===== config.mk =====
export PLATFORM = ihp-sg13g2
export DESIGN_NAME = stb_sampler
export DESIGN_NICKNAME = d
export VERILOG_FILES = /design/src/rtl/measure_pkg.sv /design/src/rtl/stb_edge_det.sv /design/src/rtl/sync_ff.sv /design/src/rtl/stb_sampler.sv
export SDC_FILE = /design/constraint.sdc
export NUM_CORES = 1
export LEC_CHECK = 0
export BUFFER_PORTS_ARGS = -buffer_cell sg13g2_buf_1
export CELL_PAD_IN_SITES_DETAIL_PLACEMENT = 0
export CELL_PAD_IN_SITES_GLOBAL_PLACEMENT = 1
export CORE_MARGIN = 35
export CORE_UTILIZATION = 51
export CTS_CLUSTER_SIZE = 6
export DETAILED_ROUTE_END_ITERATION = 16
export HOLD_SLACK_MARGIN = 0.02
export PLACE_DENSITY_LB_ADDON = 0.15
export SYNTH_ARGS = -nofsm -noshare
export SYNTH_HDL_FRONTEND = slang
export SYNTH_SLANG_ARGS = --single-unit

===== constraint.sdc =====
create_clock -name clk_i -period 2.5 [get_ports clk_i]
set_input_delay 0.375 -clock clk_i [delete_from_list [all_inputs] [get_ports clk_i]]
set_output_delay 0.375 -clock clk_i [all_outputs]
set_load 0.005 [all_outputs]

===== src/rtl/measure_pkg.sv =====
// Shared definitions for the measure unit: sampler FSM encoding (one-hot, like
// the strobe generator), default counter widths and a small voting helper.
package measure_pkg;

  localparam int DEF_CNT_WIDTH = 16;
  localparam int DEF_TO_WIDTH  = 32;

  typedef enum logic [4:0] {
    IDLE     = 5'b00001,
    WAIT_RDY = 5'b00010,
    ARM      = 5'b00100,
    SAMPLE   = 5'b01000,
    DONE     = 5'b10000
  } stb_sampler_state_t;

  function automatic logic maj3(input logic a, input logic b, input logic c);
    return (a & b) | (a & c) | (b & c);
  endfunction

endpackage


===== src/rtl/stb_edge_det.sv =====
// Strobe input conditioning: synchronizer followed by a registered
// rising-edge detector; edge_o is high for one cycle per strobe.
module stb_edge_det #(
  parameter int SYNC_STAGES = 2
) (
  input  logic clk_i,
  input  logic arst_i,
  input  logic stb_i,
  output logic edge_o
);

  logic stb_s;
  logic stb_s_d1_q;

  sync_ff #(.STAGES(SYNC_STAGES)) u_sync (
    .clk_i  (clk_i),
    .arst_i (arst_i),
    .d_i    (stb_i),
    .q_o    (stb_s)
  );

  always_ff @(posedge clk_i) begin
    if (!arst_i) begin
      stb_s_d1_q <= 1'b0;
    end else begin
      stb_s_d1_q <= stb_s;
    end
  end

  assign edge_o = stb_s & ~stb_s_d1_q;

endmodule


===== src/rtl/sync_ff.sv =====
// Plain multi-stage synchronizer for an asynchronous single-bit input.
// Stages clear on the synchronous active-low reset.
module sync_ff #(
  parameter int STAGES = 2
) (
  input  logic clk_i,
  input  logic arst_i,
  input  logic d_i,
  output logic q_o
);

  logic [STAGES-1:0] sync_q;

  always_ff @(posedge clk_i) begin
    if (!arst_i) begin
      sync_q <= '0;
    end else begin
      sync_q[0] <= d_i;
      for (int i = 1; i < STAGES; i++) begin
        sync_q[i] <= sync_q[i-1];
      end
    end
  end

  assign q_o = sync_q[STAGES-1];

endmodule


===== src/rtl/stb_sampler.sv =====
// Strobe sampler: counts strobe edges after generator ready, samples the comparator
// on each, guards with a watchdog. Optional STB_SAMPLER_CMP_MAJORITY_EN: 2-of-3 cmp vote.
module stb_sampler
  import measure_pkg::*;
#(
  parameter int CNT_WIDTH   = DEF_CNT_WIDTH,
  parameter int TO_WIDTH    = DEF_TO_WIDTH,
  parameter int SYNC_STAGES = 2
) (
  input  logic                 clk_i,
  input  logic                 arst_i,
  input  logic                 start_i,
  input  logic [CNT_WIDTH-1:0] n_samples_i,
  input  logic [TO_WIDTH-1:0]  timeout_i,
  input  logic                 stb_i,
  input  logic                 stb_rdy_i,
  input  logic                 cmp_i,
  input  logic                 ack_i,
  output logic                 busy_o,
  output logic                 done_o,
  output logic [CNT_WIDTH-1:0] hits_o,
  output logic [CNT_WIDTH-1:0] samples_o,
  output logic                 timeout_o
);

  logic cmp_s;
  logic stb_edge_raw;
  logic stb_edge;
  logic cmp_v;

  stb_edge_det #(.SYNC_STAGES(SYNC_STAGES)) u_stb_edge (
    .clk_i  (clk_i),
    .arst_i (arst_i),
    .stb_i  (stb_i),
    .edge_o (stb_edge_raw)
  );

  sync_ff #(.STAGES(SYNC_STAGES)) u_cmp_sync (
    .clk_i  (clk_i),
    .arst_i (arst_i),
    .d_i    (cmp_i),
    .q_o    (cmp_s)
  );

`ifdef STB_SAMPLER_CMP_MAJORITY_EN
  // Edge delayed one cycle so the three-sample vote window is centred on it.
  logic [1:0] cmp_hist_q;
  logic       stb_edge_q;

  always_ff @(posedge clk_i) begin
    if (!arst_i) begin
      cmp_hist_q <= '0;
      stb_edge_q <= 1'b0;
    end else begin
      cmp_hist_q <= {cmp_hist_q[0], cmp_s};
      stb_edge_q <= stb_edge_raw;
    end
  end

  assign stb_edge = stb_edge_q;
  assign cmp_v    = maj3(cmp_s, cmp_hist_q[0], cmp_hist_q[1]);
`else
  assign stb_edge = stb_edge_raw;
  assign cmp_v    = cmp_s;
`endif

  stb_sampler_state_t   state_q, state_d;
  logic [CNT_WIDTH-1:0] n_q, n_d;
  logic [TO_WIDTH-1:0]  to_q, to_d;
  logic [TO_WIDTH-1:0]  wd_q, wd_d;
  logic [CNT_WIDTH-1:0] hits_q, hits_d;
  logic [CNT_WIDTH-1:0] samples_q, samples_d;
  logic                 tout_q, tout_d;
  logic                 wd_expired;

  always_ff @(posedge clk_i) begin
    if (!arst_i) begin
      state_q   <= IDLE;
      n_q       <= '0;
      to_q      <= '0;
      wd_q      <= '0;
      hits_q    <= '0;
      samples_q <= '0;
      tout_q    <= 1'b0;
    end else begin
      state_q   <= state_d;
      n_q       <= n_d;
      to_q      <= to_d;
      wd_q      <= wd_d;
      hits_q    <= hits_d;
      samples_q <= samples_d;
      tout_q    <= tout_d;
    end
  end

  always_comb begin
    state_d    = state_q;
    n_d        = n_q;
    to_d       = to_q;
    wd_d       = wd_q;
    hits_d     = hits_q;
    samples_d  = samples_q;
    tout_d     = tout_q;
    wd_expired = (to_q != '0) && (wd_q == to_q);

    case (state_q)
      IDLE: begin
        if (start_i) begin
          n_d       = n_samples_i;
          to_d      = timeout_i;
          wd_d      = '0;
          hits_d    = '0;
          samples_d = '0;
          tout_d    = 1'b0;
          state_d   = (n_samples_i == '0) ? DONE : WAIT_RDY;
        end
      end
      WAIT_RDY: begin
        wd_d = '0;
        if (stb_rdy_i) state_d = ARM;
      end
      ARM: begin
        // First edge after ready may belong to a partial strobe: drop it.
        if (stb_edge) begin
          wd_d    = '0;
          state_d = SAMPLE;
        end else if (wd_expired) begin
          tout_d  = 1'b1;
          state_d = DONE;
        end else begin
          wd_d = wd_q + TO_WIDTH'(1);
        end
      end
      SAMPLE: begin
        // An edge in the expiry cycle takes priority over the watchdog.
        if (stb_edge) begin
          wd_d      = '0;
          samples_d = samples_q + CNT_WIDTH'(1);
          hits_d    = hits_q + CNT_WIDTH'(cmp_v);
          if (samples_d == n_q) state_d = DONE;
        end else if (wd_expired) begin
          tout_d  = 1'b1;
          state_d = DONE;
        end else begin
          wd_d = wd_q + TO_WIDTH'(1);
        end
      end
      DONE: begin
        if (ack_i) state_d = IDLE;
      end
      default: state_d = IDLE;
    endcase
  end

  assign busy_o    = (state_q != IDLE);
  assign done_o    = (state_q == DONE);
  assign hits_o    = hits_q;
  assign samples_o = samples_q;
  assign timeout_o = tout_q;

endmodule

==> flow_metrics.py, run 1 <==
metrics = {
    "status": {
        "run_status": "complete, but fails checks",
        "violations": "max-fanout violations",
    },
    "cts": {
        "cts_buffer_depth": 3,
        "cts_sinks": 123,
        "cts_htree_levels": 5,
        "root_buffer": "buf_8",
        "clkSlewWorstSetupHoldPaths_ps": 20,
        "tritoncts": "built",
        "numCtsBuffers": 49,
        "cts_resized": 0,
        "cts_setup_buffers": 0,
        "clock_latency_ps": 360,
        "ctsHoldBuffers": 0,
    },
    "timing": {
        "slew_headroom": 0.8160,
        "finClkSkew_ps": 6.803,
        "worst_slew_pin_slew_ps": 461.2,
        "max_freq_ghz": 0.4822,
        "finalSetupViolations": 0,
        "holdWs_ps": 168.0,
        "grt_setup_unrepaired": "false",
        "final_hold_viol_count": 0,
        "drv_fanout": 1,
        "fin_tns_setup_ps": 0,
        "period_share": 0.8295,
        "min_period_ps": 2074,
        "drv_slew": 0,
    },
    "synthesis": {
        "synth-simple-area-share": 0.2466,
        "synth_top_area_share": 0.4775,
        "yosysTopAreaCell": "dfrbpq_1",
        "syn_area_per_cell_um2": 17.19,
        "synthTopCellsByArea": "dfrbpq_1 (48%), mux2_1 (7.6%), xor2_1 (7.5%)",
        "synth_warnings": 1,
        "synth.area.mux_share": 0.07621,
        "synth_seq_cells": 123,
        "synthCells": 734,
        "synth_comb_area_leader": "simple AND/OR/NAND/NOR gates",
        "yosys.area_share.xor_xnor": 0.1047,
        "synth_compound_area_frac": 0.04785,
        "synth_area_um2": 12620,
        "yosysUniqueCellTypes": 32,
        "yosysSeqAreaShare": 0.4775,
    },
    "die": {
        "coreArea_um2": 23730,
        "nWellTaps": 0,
        "initial_core_util": 0.5317,
        "die_w_um": 227.3,
        "ios": 90,
        "chipHeight_um": 227.3,
        "num_rows": 40,
        "dieArea_um2": 51670,
    },
    "route": {
        "postRouteAntennaNets": 0,
        "post_drt_wl_per_cell_um": 26.52,
        "initialDrtViolationCount": 329,
        "wirelength_mm": 26.34,
        "metal2_length_mm": 14.88,
        "dr.pass1.iters": 4,
        "num_vias": 5796,
        "routed_via_density": 5.837,
        "wl_metal3_mm": 10.28,
        "wl_metal4_mm": 1.170,
        "drc": 0,
    },
    "placement": {
        "dpl.hpwl_mm": 20.78,
        "globalplace.congestion": 0.5076,
        "port_buffers": 89,
    },
    "critical_path": {
        "crit_path_end_kind": "register",
        "worstSetupPathType": "register to register",
        "worstPathRequired_ps": 2730,
        "arrival_ps": 2310,
        "crit_path_start_kind": "register",
        "critical_path.max_fanout": 8,
    },
    "global_route": {
        "grt_pass1_wl_mm": 40.57,
        "grt_pass1_vias": 5876,
        "grt_overflow": 0,
        "grt_antenna_before_repair": 0,
        "grt_max_degree": 17,
        "grt.total_usage": 0.06744,
    },
    "finish": {
        "final_layout_size_suffix_gt1_frac": 0.05438,
        "final_nets": 1045,
        "area_growth_pct": 22.95,
        "n_antenna_cell": 0,
    },
    "power_and_ir_drop": {
        "ir_drop_mv": 6.414,
        "powerDensity_nw_per_um2": 390.4,
        "leakage_nw": 606.1,
    },
    "flow_run": {
        "maxCapViolCount": 0,
    },
    "worst_hold_path": {
        "hold_class": "primary input to register",
    },
}
-- Yosys cell counts, drive strengths merged --
library cell  number
nand2             30
mux2              53
xnor2             26
nor4              32
or3                3
nand3b             5
nand3             27
a21o               4
a21oi             23
and4               9
tiehi              1
xor2              65
o21ai             26
nor2              79
dfrbpq           123
and3               3
nand2b             8
inv               17
a22oi             10
nor2b              9
or2                2
or4                4
buf               51
nor3              18
nand4             38
and2              68
-- final timing paths --
check | startpoint | endpoint | slack (ps) | depth (start not counted)
setup reg to reg | samples_o[1] | state_q[4] | 430 | 8
hold / removal | stb_i | u_stb_edge.u_sync.sync_q[0] | 170 | 2
setup / recovery | samples_o[1] | state_q[4] | 430 | 8
hold reg to reg | u_cmp_sync.sync_q[0] | u_cmp_sync.sync_q[1] | 260 | 1
-- worst max-delay path: stages (launching register included) --
cell      delay [ps]
dfrbpq_1         260
nand4_1          440
nor4_1           330
xnor2_1          180
nand3_1          100
or4_1            220
o21ai_1          170
nand3_1          130
a21oi_1          100
-- metrics by stage --
stage	cell area [µm²]	utilization	power (mW)	std cells	setup WS (ps)
final	15510	0.6537	6.057	993	426.2
after global routing	15510	0.6537	6.246	993	234.5
after CTS	15510	0.6537	6.082	993	435.6
after detailed placement	13980	0.5892	3.422	939	451.8
after global placement	13980	0.5892	3.407	939	527.7
after floorplan	13500	-	3.276	856	878.6
-- state kept, by name, indices dropped and copies added (netlist names), 2 cells and up --
name	count
to_q	32
wd_q	32
hits_o	16
n_q	16
samples_o	16
state_q	5
u_cmp_sync.sync_q	2
u_stb_edge.u_sync.sync_q	2
-- layout by cell type, fill, tap and decap left out, types with 5 or more instances in the layout --
| cell | instances |
|---|---|
| nor4_1 | 30 |
| a21oi_1 | 23 |
| nand4_1 | 38 |
| nor2_1 | 79 |
| a22oi_1 | 10 |
| nand3_1 | 27 |
| buf_16 | 16 |
| nand3b_1 | 5 |
| xor2_1 | 65 |
| nand2_1 | 29 |
| mux2_1 | 53 |
| o21ai_1 | 26 |
| and2_1 | 68 |
| nor3_1 | 17 |
| nor2b_1 | 9 |
| and4_1 | 9 |
| dfrbpq_1 | 123 |
| tiehi | 123 |
| buf_8 | 33 |
| buf_1 | 133 |
| xnor2_1 | 26 |
| inv_1 | 22 |
| nand2b_1 | 8 |
-- layout make-up --
class | instances | area, µm²
clock inverter | 5 | 27.22
clock buffer | 49 | 1504
tie | 123 | 892.7
multi-input combinational | 542 | 5998
inverter | 17 | 92.53
fill | 1165 | 8217
sequential | 123 | 6026
timing repair buffer | 134 | 974.3
-- report_power, final --
group	switching [mW]	total, mW	internal [mW]
Clock	0.747	2.65	1.90
Sequential	0.0652	2.86	2.79
Combinational	0.294	0.555	0.260
Total	1.11	6.06	4.95
-- routing by layer --
metal	GRT usage	part of all wire
Metal4	0.001910	0.044
Metal3	0.09587	0.39
Metal2	0.1809	0.57
Metal5	0	0
-- kinds of logic after synthesis --
kind of cell	after synthesis
compound gates	63
xor+xnor	91
buf+inv	68
flops	123
mux	53
other cells	1
simple gates	335
Power figures use the tool's default switching activity.
==> run 2: changes to the inputs <==
- CORE_UTILIZATION: 51 -> 43
- clock period: 2.5 -> 1.7 ns (I/O delays scaled with it)
==> run 2 against run 1 <==
  * The run still ends with max-fanout violations unresolved
  * Sequential power is 47% higher
  * Combinational power is 70% higher
  * First-iteration DRC count is 9.1% higher
  * Worst hold slack worse by 23 ps
  * Cell count is 6.9% higher
  * Total power is 49% higher
  * Sequential share of layout area is 1.8 points lower
  * Cell area is 5.0% higher
  * Count of clock-buffer cells in the layout stayed put
  * Worst setup slack worse by 380 ps
  * Critical path type unchanged
  * Critical endpoint is now samples_o[6]
  * Largest cell class is now multi-input combinational cells
  * Largest power group unchanged
==> flow_metrics.py, run 2 (synthesized netlist as in run 1, its figures left out) <==
metrics = {
    "finish": {
        "final_common_cell": "buf_1",
        "final_layout_size_suffix_gt1_frac": 0.08098,
        "most-common-layout-cells": "buf_1 (183), tiehi (123), dfrbpq_1 (122)",
        "design_area_um2": 16300,
        "final_nets": 1114,
        "layout.cells.non_filler": 1062,
        "reg_top3": "to_q: 32 flops, wd_q: 32 flops",
        "final_core_util": 0.5734,
        "n_antenna_cell": 0,
        "area_growth_pct": 29.13,
    },
    "timing": {
        "finalSetupViolations": 0,
        "holdWs_ps": 145.1,
        "slew_headroom": 0.8831,
        "final_hold_viol_count": 0,
        "drv_slew": 0,
        "max_freq_ghz": 0.6051,
        "worst_slew_pin_slew_ps": 293.0,
        "drv_fanout": 1,
        "fin_tns_setup_ps": 0,
        "grt_setup_unrepaired": "true",
        "period_share": 0.9721,
        "min_period_ps": 1653,
        "finClkSkew_ps": 10.87,
    },
    "placement": {
        "dp_cells": 981,
        "globalplace.congestion": 0.4928,
        "dpl_cell_area_um2": 14390,
        "port_buffers": 89,
        "dpl.hpwl_mm": 21.59,
    },
    "cts": {
        "numCtsBuffers": 49,
        "cts_sinks": 123,
        "cts_htree_levels": 5,
        "tritoncts": "built",
        "clock_latency_ps": 370,
        "cts_buffer_depth": 3,
        "clkSlewWorstSetupHoldPaths_ps": 30,
        "root_buffer": "buf_8",
    },
    "global_route": {
        "grt_max_degree": 17,
        "grt_pass1_vias": 6029,
        "grt_antenna_before_repair": 0,
        "grt_overflow": 0,
        "grt_pass1_wl_mm": 41.26,
        "grt.total_usage": 0.06147,
    },
    "power_and_ir_drop": {
        "leakage_nw": 847.6,
        "ir_drop_mv": 8.929,
        "powerDensity_nw_per_um2": 554.8,
    },
    "critical_path": {
        "worstPathRequired_ps": 1940,
        "critical_path.max_fanout": 5,
        "worstSetupPathType": "register to register",
        "slowest_delay_ps": 210,
        "cp_slowest_cell": "and4_2",
        "crit_path_start_kind": "register",
        "regToRegSetupSlack_ps": 50,
        "startpoint": "samples_o[3]",
        "arrival_ps": 1890,
        "timing.critical_path.mode_cell": "buf_1",
        "path_buf_inv": 11,
        "cp_cell_sequence": "buf_8 > and4_2 > nand3_1 > buf_1 > buf_1 > buf_1 > buf_1 > buf_1 > buf_1 > buf_1 > buf_1 > buf_1 > buf_1 > a21o_1 > a22oi_1 > nor2_1",
        "worst-r2r-cell-count": 16,
        "worst-path-stages": 16,
        "crit_path_end_kind": "register",
        "cp-endpoint": "samples_o[6]",
        "r2r_end": "samples_o[6]",
        "path_delay_family": "buffers and inverters",
        "rr_startpoint": "samples_o[3]",
    },
    "route": {
        "routed_via_density": 5.596,
        "dr.pass1.iters": 4,
        "postRouteAntennaNets": 0,
        "num_vias": 5943,
        "post_drt_wl_per_cell_um": 25.62,
        "initialDrtViolationCount": 359,
        "drc": 0,
        "wirelength_mm": 27.21,
    },
    "die": {
        "dieArea_um2": 58230,
        "coreArea_um2": 28420,
        "die_w_um": 241.3,
        "chipHeight_um": 241.3,
        "ios": 90,
        "initial_core_util": 0.4440,
        "num_rows": 44,
        "nWellTaps": 0,
    },
    "flow_run": {
        "maxCapViolCount": 0,
    },
    "status": {
        "run_status": "complete, but fails checks",
        "violations": "max-fanout violations",
    },
    "worst_hold_path": {
        "hold_class": "primary input to register",
    },
}
==> run 2: cell types whose count changed in the layout (fill, tap and decap cells not counted), sizes merged <==
cell         delta
buf            +67
dlygate4sd3     +2
==> run 2: area by class of cell <==
type	count	area, µm²
clock buffer	49	1504
clock inverter	5	27.22
fill	1552	12130
inverter	17	92.53
multi-input combinational	542	6111
sequential	123	6027
tie	123	892.7
timing repair buffer	203	1640
==> run 2: worst min path at each step <==
stage	from	endpoint	cells after the start
floorplan	u_cmp_sync.sync_q[0]	u_cmp_sync.sync_q[1]	1
global placement	u_cmp_sync.sync_q[0]	u_cmp_sync.sync_q[1]	1
detailed placement	u_cmp_sync.sync_q[0]	u_cmp_sync.sync_q[1]	1
CTS	cmp_i	u_cmp_sync.sync_q[0]	2
global route	ack_i	state_q[0]	3
finish	ack_i	state_q[0]	3
==> run 2: report_power, final <==
| part | internal [mW] | total, mW | switching (mW) |
|---|---|---|---|
| Sequential | 4.11 | 4.20 | 0.0901 |
| Clock | 2.79 | 3.90 | 1.11 |
| Combinational | 0.480 | 0.945 | 0.465 |
| Total | 7.38 | 9.04 | 1.66 |
==> run 2: timing repair <==
item / 4_1_cts / 5_1_grt
gates resized for setup: 2 / 19
pin swaps: 3 / 10
endpoints found under the hold margin: 1 / 1
setup buffers: 10 / 15
endpoints found under the setup margin: 2 / 51
hold buffers: 1 / 1
==> run 2: stage by stage <==
step / setup WS [ps] / total power [mW]
6_report: 47.37 / 9.040
3_5_place_dp: -64.84 / 5.119
3_3_place_gp: -43.12 / 5.107
4_1_cts: 16.37 / 9.053
2_1_floorplan: 78.58 / 4.817
5_1_grt: -38.64 / 9.356
==> run 2: layer usage <==
metal	up-vias	track usage	wire length [µm]
Metal5	-	0	1
Metal4	2	0.001841	1016
Metal3	146	0.09026	10950
Metal2	2622	0.1613	15240
Metal1	3173	-	-
==> run 2: worst min-delay path, cell delays in order <==
cell and delay [ps]:
buf_1 60, nor2_1 50, o21ai_1 80
==> run 3: changes to the inputs <==
- CORE_ASPECT_RATIO: unset -> 2
- CTS_CLUSTER_SIZE: 6 -> 4
- REMOVE_ABC_BUFFERS: unset -> 1
==> run 3 against run 2 <==
  * The run still ends with max-fanout violations unresolved
  * Die area increased by 2.5%
  * Total power is 0.29% higher
  * Via count up 1.9%
  * Flip-flop and latch count did not move
  * Wire length increased by 7.1%
  * Critical path type unchanged
  * Largest power group unchanged
==> flow_metrics.py, run 3 (synthesized netlist as in run 1, its figures left out) <==
metrics = {
    "critical_path": {
        "crit_path_end_kind": "register",
        "worst-path-stages": 10,
        "cp_slowest_cell": "nor4_2",
        "critical_path.max_fanout": 3,
        "timing.critical_path.mode_cell": "nand3_1",
        "worstSetupPathType": "register to register",
        "path_delay_family": "simple AND/OR/NAND/NOR gates",
        "arrival_ps": 1880,
        "cp_cell_sequence": "nand4_1 > buf_2 > nor4_2 > buf_1 > nand3_1 > xnor2_1 > or4_1 > o21ai_1 > nand3_1 > a21oi_1",
        "worst-r2r-cell-count": 10,
        "slowest_delay_ps": 190,
        "crit_path_start_kind": "register",
        "path_buf_inv": 2,
        "worstPathRequired_ps": 1940,
    },
    "timing": {
        "grt_setup_unrepaired": "true",
        "finalSetupViolations": 0,
        "finClkSkew_ps": 11.35,
        "max_freq_ghz": 0.6117,
        "slew_headroom": 0.8810,
        "worst_slew_pin_slew_ps": 298.3,
        "worst_slack_ps": 65.24,
        "drv_slew": 0,
        "drv_fanout": 1,
        "fin_tns_setup_ps": 0,
        "final_hold_viol_count": 0,
        "min_period_ps": 1635,
        "period_share": 0.9616,
    },
    "finish": {
        "final_layout_size_suffix_gt1_frac": 0.09887,
        "final_nets": 1114,
        "most-common-layout-cells": "buf_1 (175), tiehi (123), dfrbpq_1 (118)",
        "area_growth_pct": 29.40,
        "final_common_cell": "buf_1",
        "reg_top3": "to_q: 32 flops, wd_q: 32 flops",
        "n_antenna_cell": 0,
    },
    "route": {
        "routed_via_density": 5.704,
        "postRouteAntennaNets": 0,
        "post_drt_wl_per_cell_um": 27.45,
        "wl_metal4_mm": 1.466,
        "initialDrtViolationCount": 354,
        "dr.pass1.iters": 5,
        "metal2_length_mm": 17.46,
        "wirelength_mm": 29.15,
        "wl_metal3_mm": 10.23,
        "drc": 0,
        "num_vias": 6058,
    },
    "cts": {
        "cts_htree_levels": 5,
        "clock_latency_ps": 370,
        "root_buffer": "buf_8",
        "clkSlewWorstSetupHoldPaths_ps": 20,
        "cts_sinks": 123,
        "tritoncts": "built",
        "numCtsBuffers": 49,
        "cts_buffer_depth": 3,
    },
    "die": {
        "dieArea_um2": 59680,
        "coreArea_um2": 28810,
        "ios": 90,
        "nWellTaps": 0,
        "chipHeight_um": 312.3,
        "initial_core_util": 0.4381,
        "num_rows": 63,
        "die_w_um": 191.1,
    },
    "status": {
        "run_status": "complete, but fails checks",
        "violations": "max-fanout violations",
    },
    "global_route": {
        "grt.total_usage": 0.06519,
        "grt_overflow": 0,
        "grt_pass1_vias": 6042,
        "grt_max_degree": 17,
        "grt_pass1_wl_mm": 43.94,
        "grt_antenna_before_repair": 0,
    },
    "power_and_ir_drop": {
        "leakage_nw": 861.4,
        "ir_drop_mv": 7.228,
        "powerDensity_nw_per_um2": 555.2,
    },
    "placement": {
        "dpl.hpwl_mm": 23.40,
        "port_buffers": 89,
        "dpl_worst_slack_ps": -110.9,
        "globalplace.congestion": 0.5002,
    },
    "worst_hold_path": {
        "hold_class": "primary input to register",
        "hold_depth": 3,
    },
    "flow_run": {
        "maxCapViolCount": 0,
    },
}
==> run 3: worst register-to-register path: cells and delay by family, from the launching register on <==
family	cells	stage delay, ps
AOI/OAI and AO/OA	2	220
xor gates and xnor gates	1	140
buffers and inverters	2	230
DFF	1	180
and+or+nand+nor	5	710
==> run 3: layout make-up <==
class | count | area [µm²]
tie | 123 | 892.7
timing repair buffer | 203 | 1606
sequential | 123 | 6035
clock inverter | 5 | 27.22
fill | 1617 | 12480
multi-input combinational | 542 | 6173
clock buffer | 49 | 1504
inverter | 17 | 92.53
==> run 3: final timing paths <==
| path | start | endpoint | slack [ps] |
|---|---|---|---|
| setup / recovery | samples_o[3] | state_q[4] | 70 |
| hold / removal | ack_i | state_q[0] | 130 |
| hold reg to reg | u_cmp_sync.sync_q[0] | u_cmp_sync.sync_q[1] | 260 |
| setup reg to reg | samples_o[3] | state_q[4] | 70 |
==> run 3: through the flow <==
stage	instance area, µm²	hold slack (ps)	util	cells	total power, mW
3_3_place_gp	14400	257.0	0.4999	987	5.109
3_5_place_dp	14400	255.5	0.4999	987	5.129
2_1_floorplan	13010	248.6	-	805	4.831
6_report	16330	131.1	0.5669	1062	9.066
4_1_cts	16020	93.41	0.5562	1046	9.061
5_1_grt	16330	113.9	0.5669	1062	9.364
==> run 3: repair_timing <==
action	4_1_cts	5_1_grt
hold buffers	2	0
resized for setup	5	34
setup endpoints to repair	25	64
setup buffers	3	17
pin swaps	1	26
hold endpoints to repair	2	0
==> run 3: layer usage <==
metal | global-route usage | part of all wire | up-vias
Metal2 | 0.1868 | 0.60 | 2716
Metal3 | 0.08123 | 0.35 | 178
Metal5 | 0 | 0 | -
Metal4 | 0.003910 | 0.050 | 0
Metal1 | - | - | 3164
==> run 3: report_power, final <==
group          total (mW)  switching [mW]  internal (mW)
Combinational       0.964           0.492          0.472
Sequential           4.21          0.0991           4.11
Clock                3.90            1.10           2.79
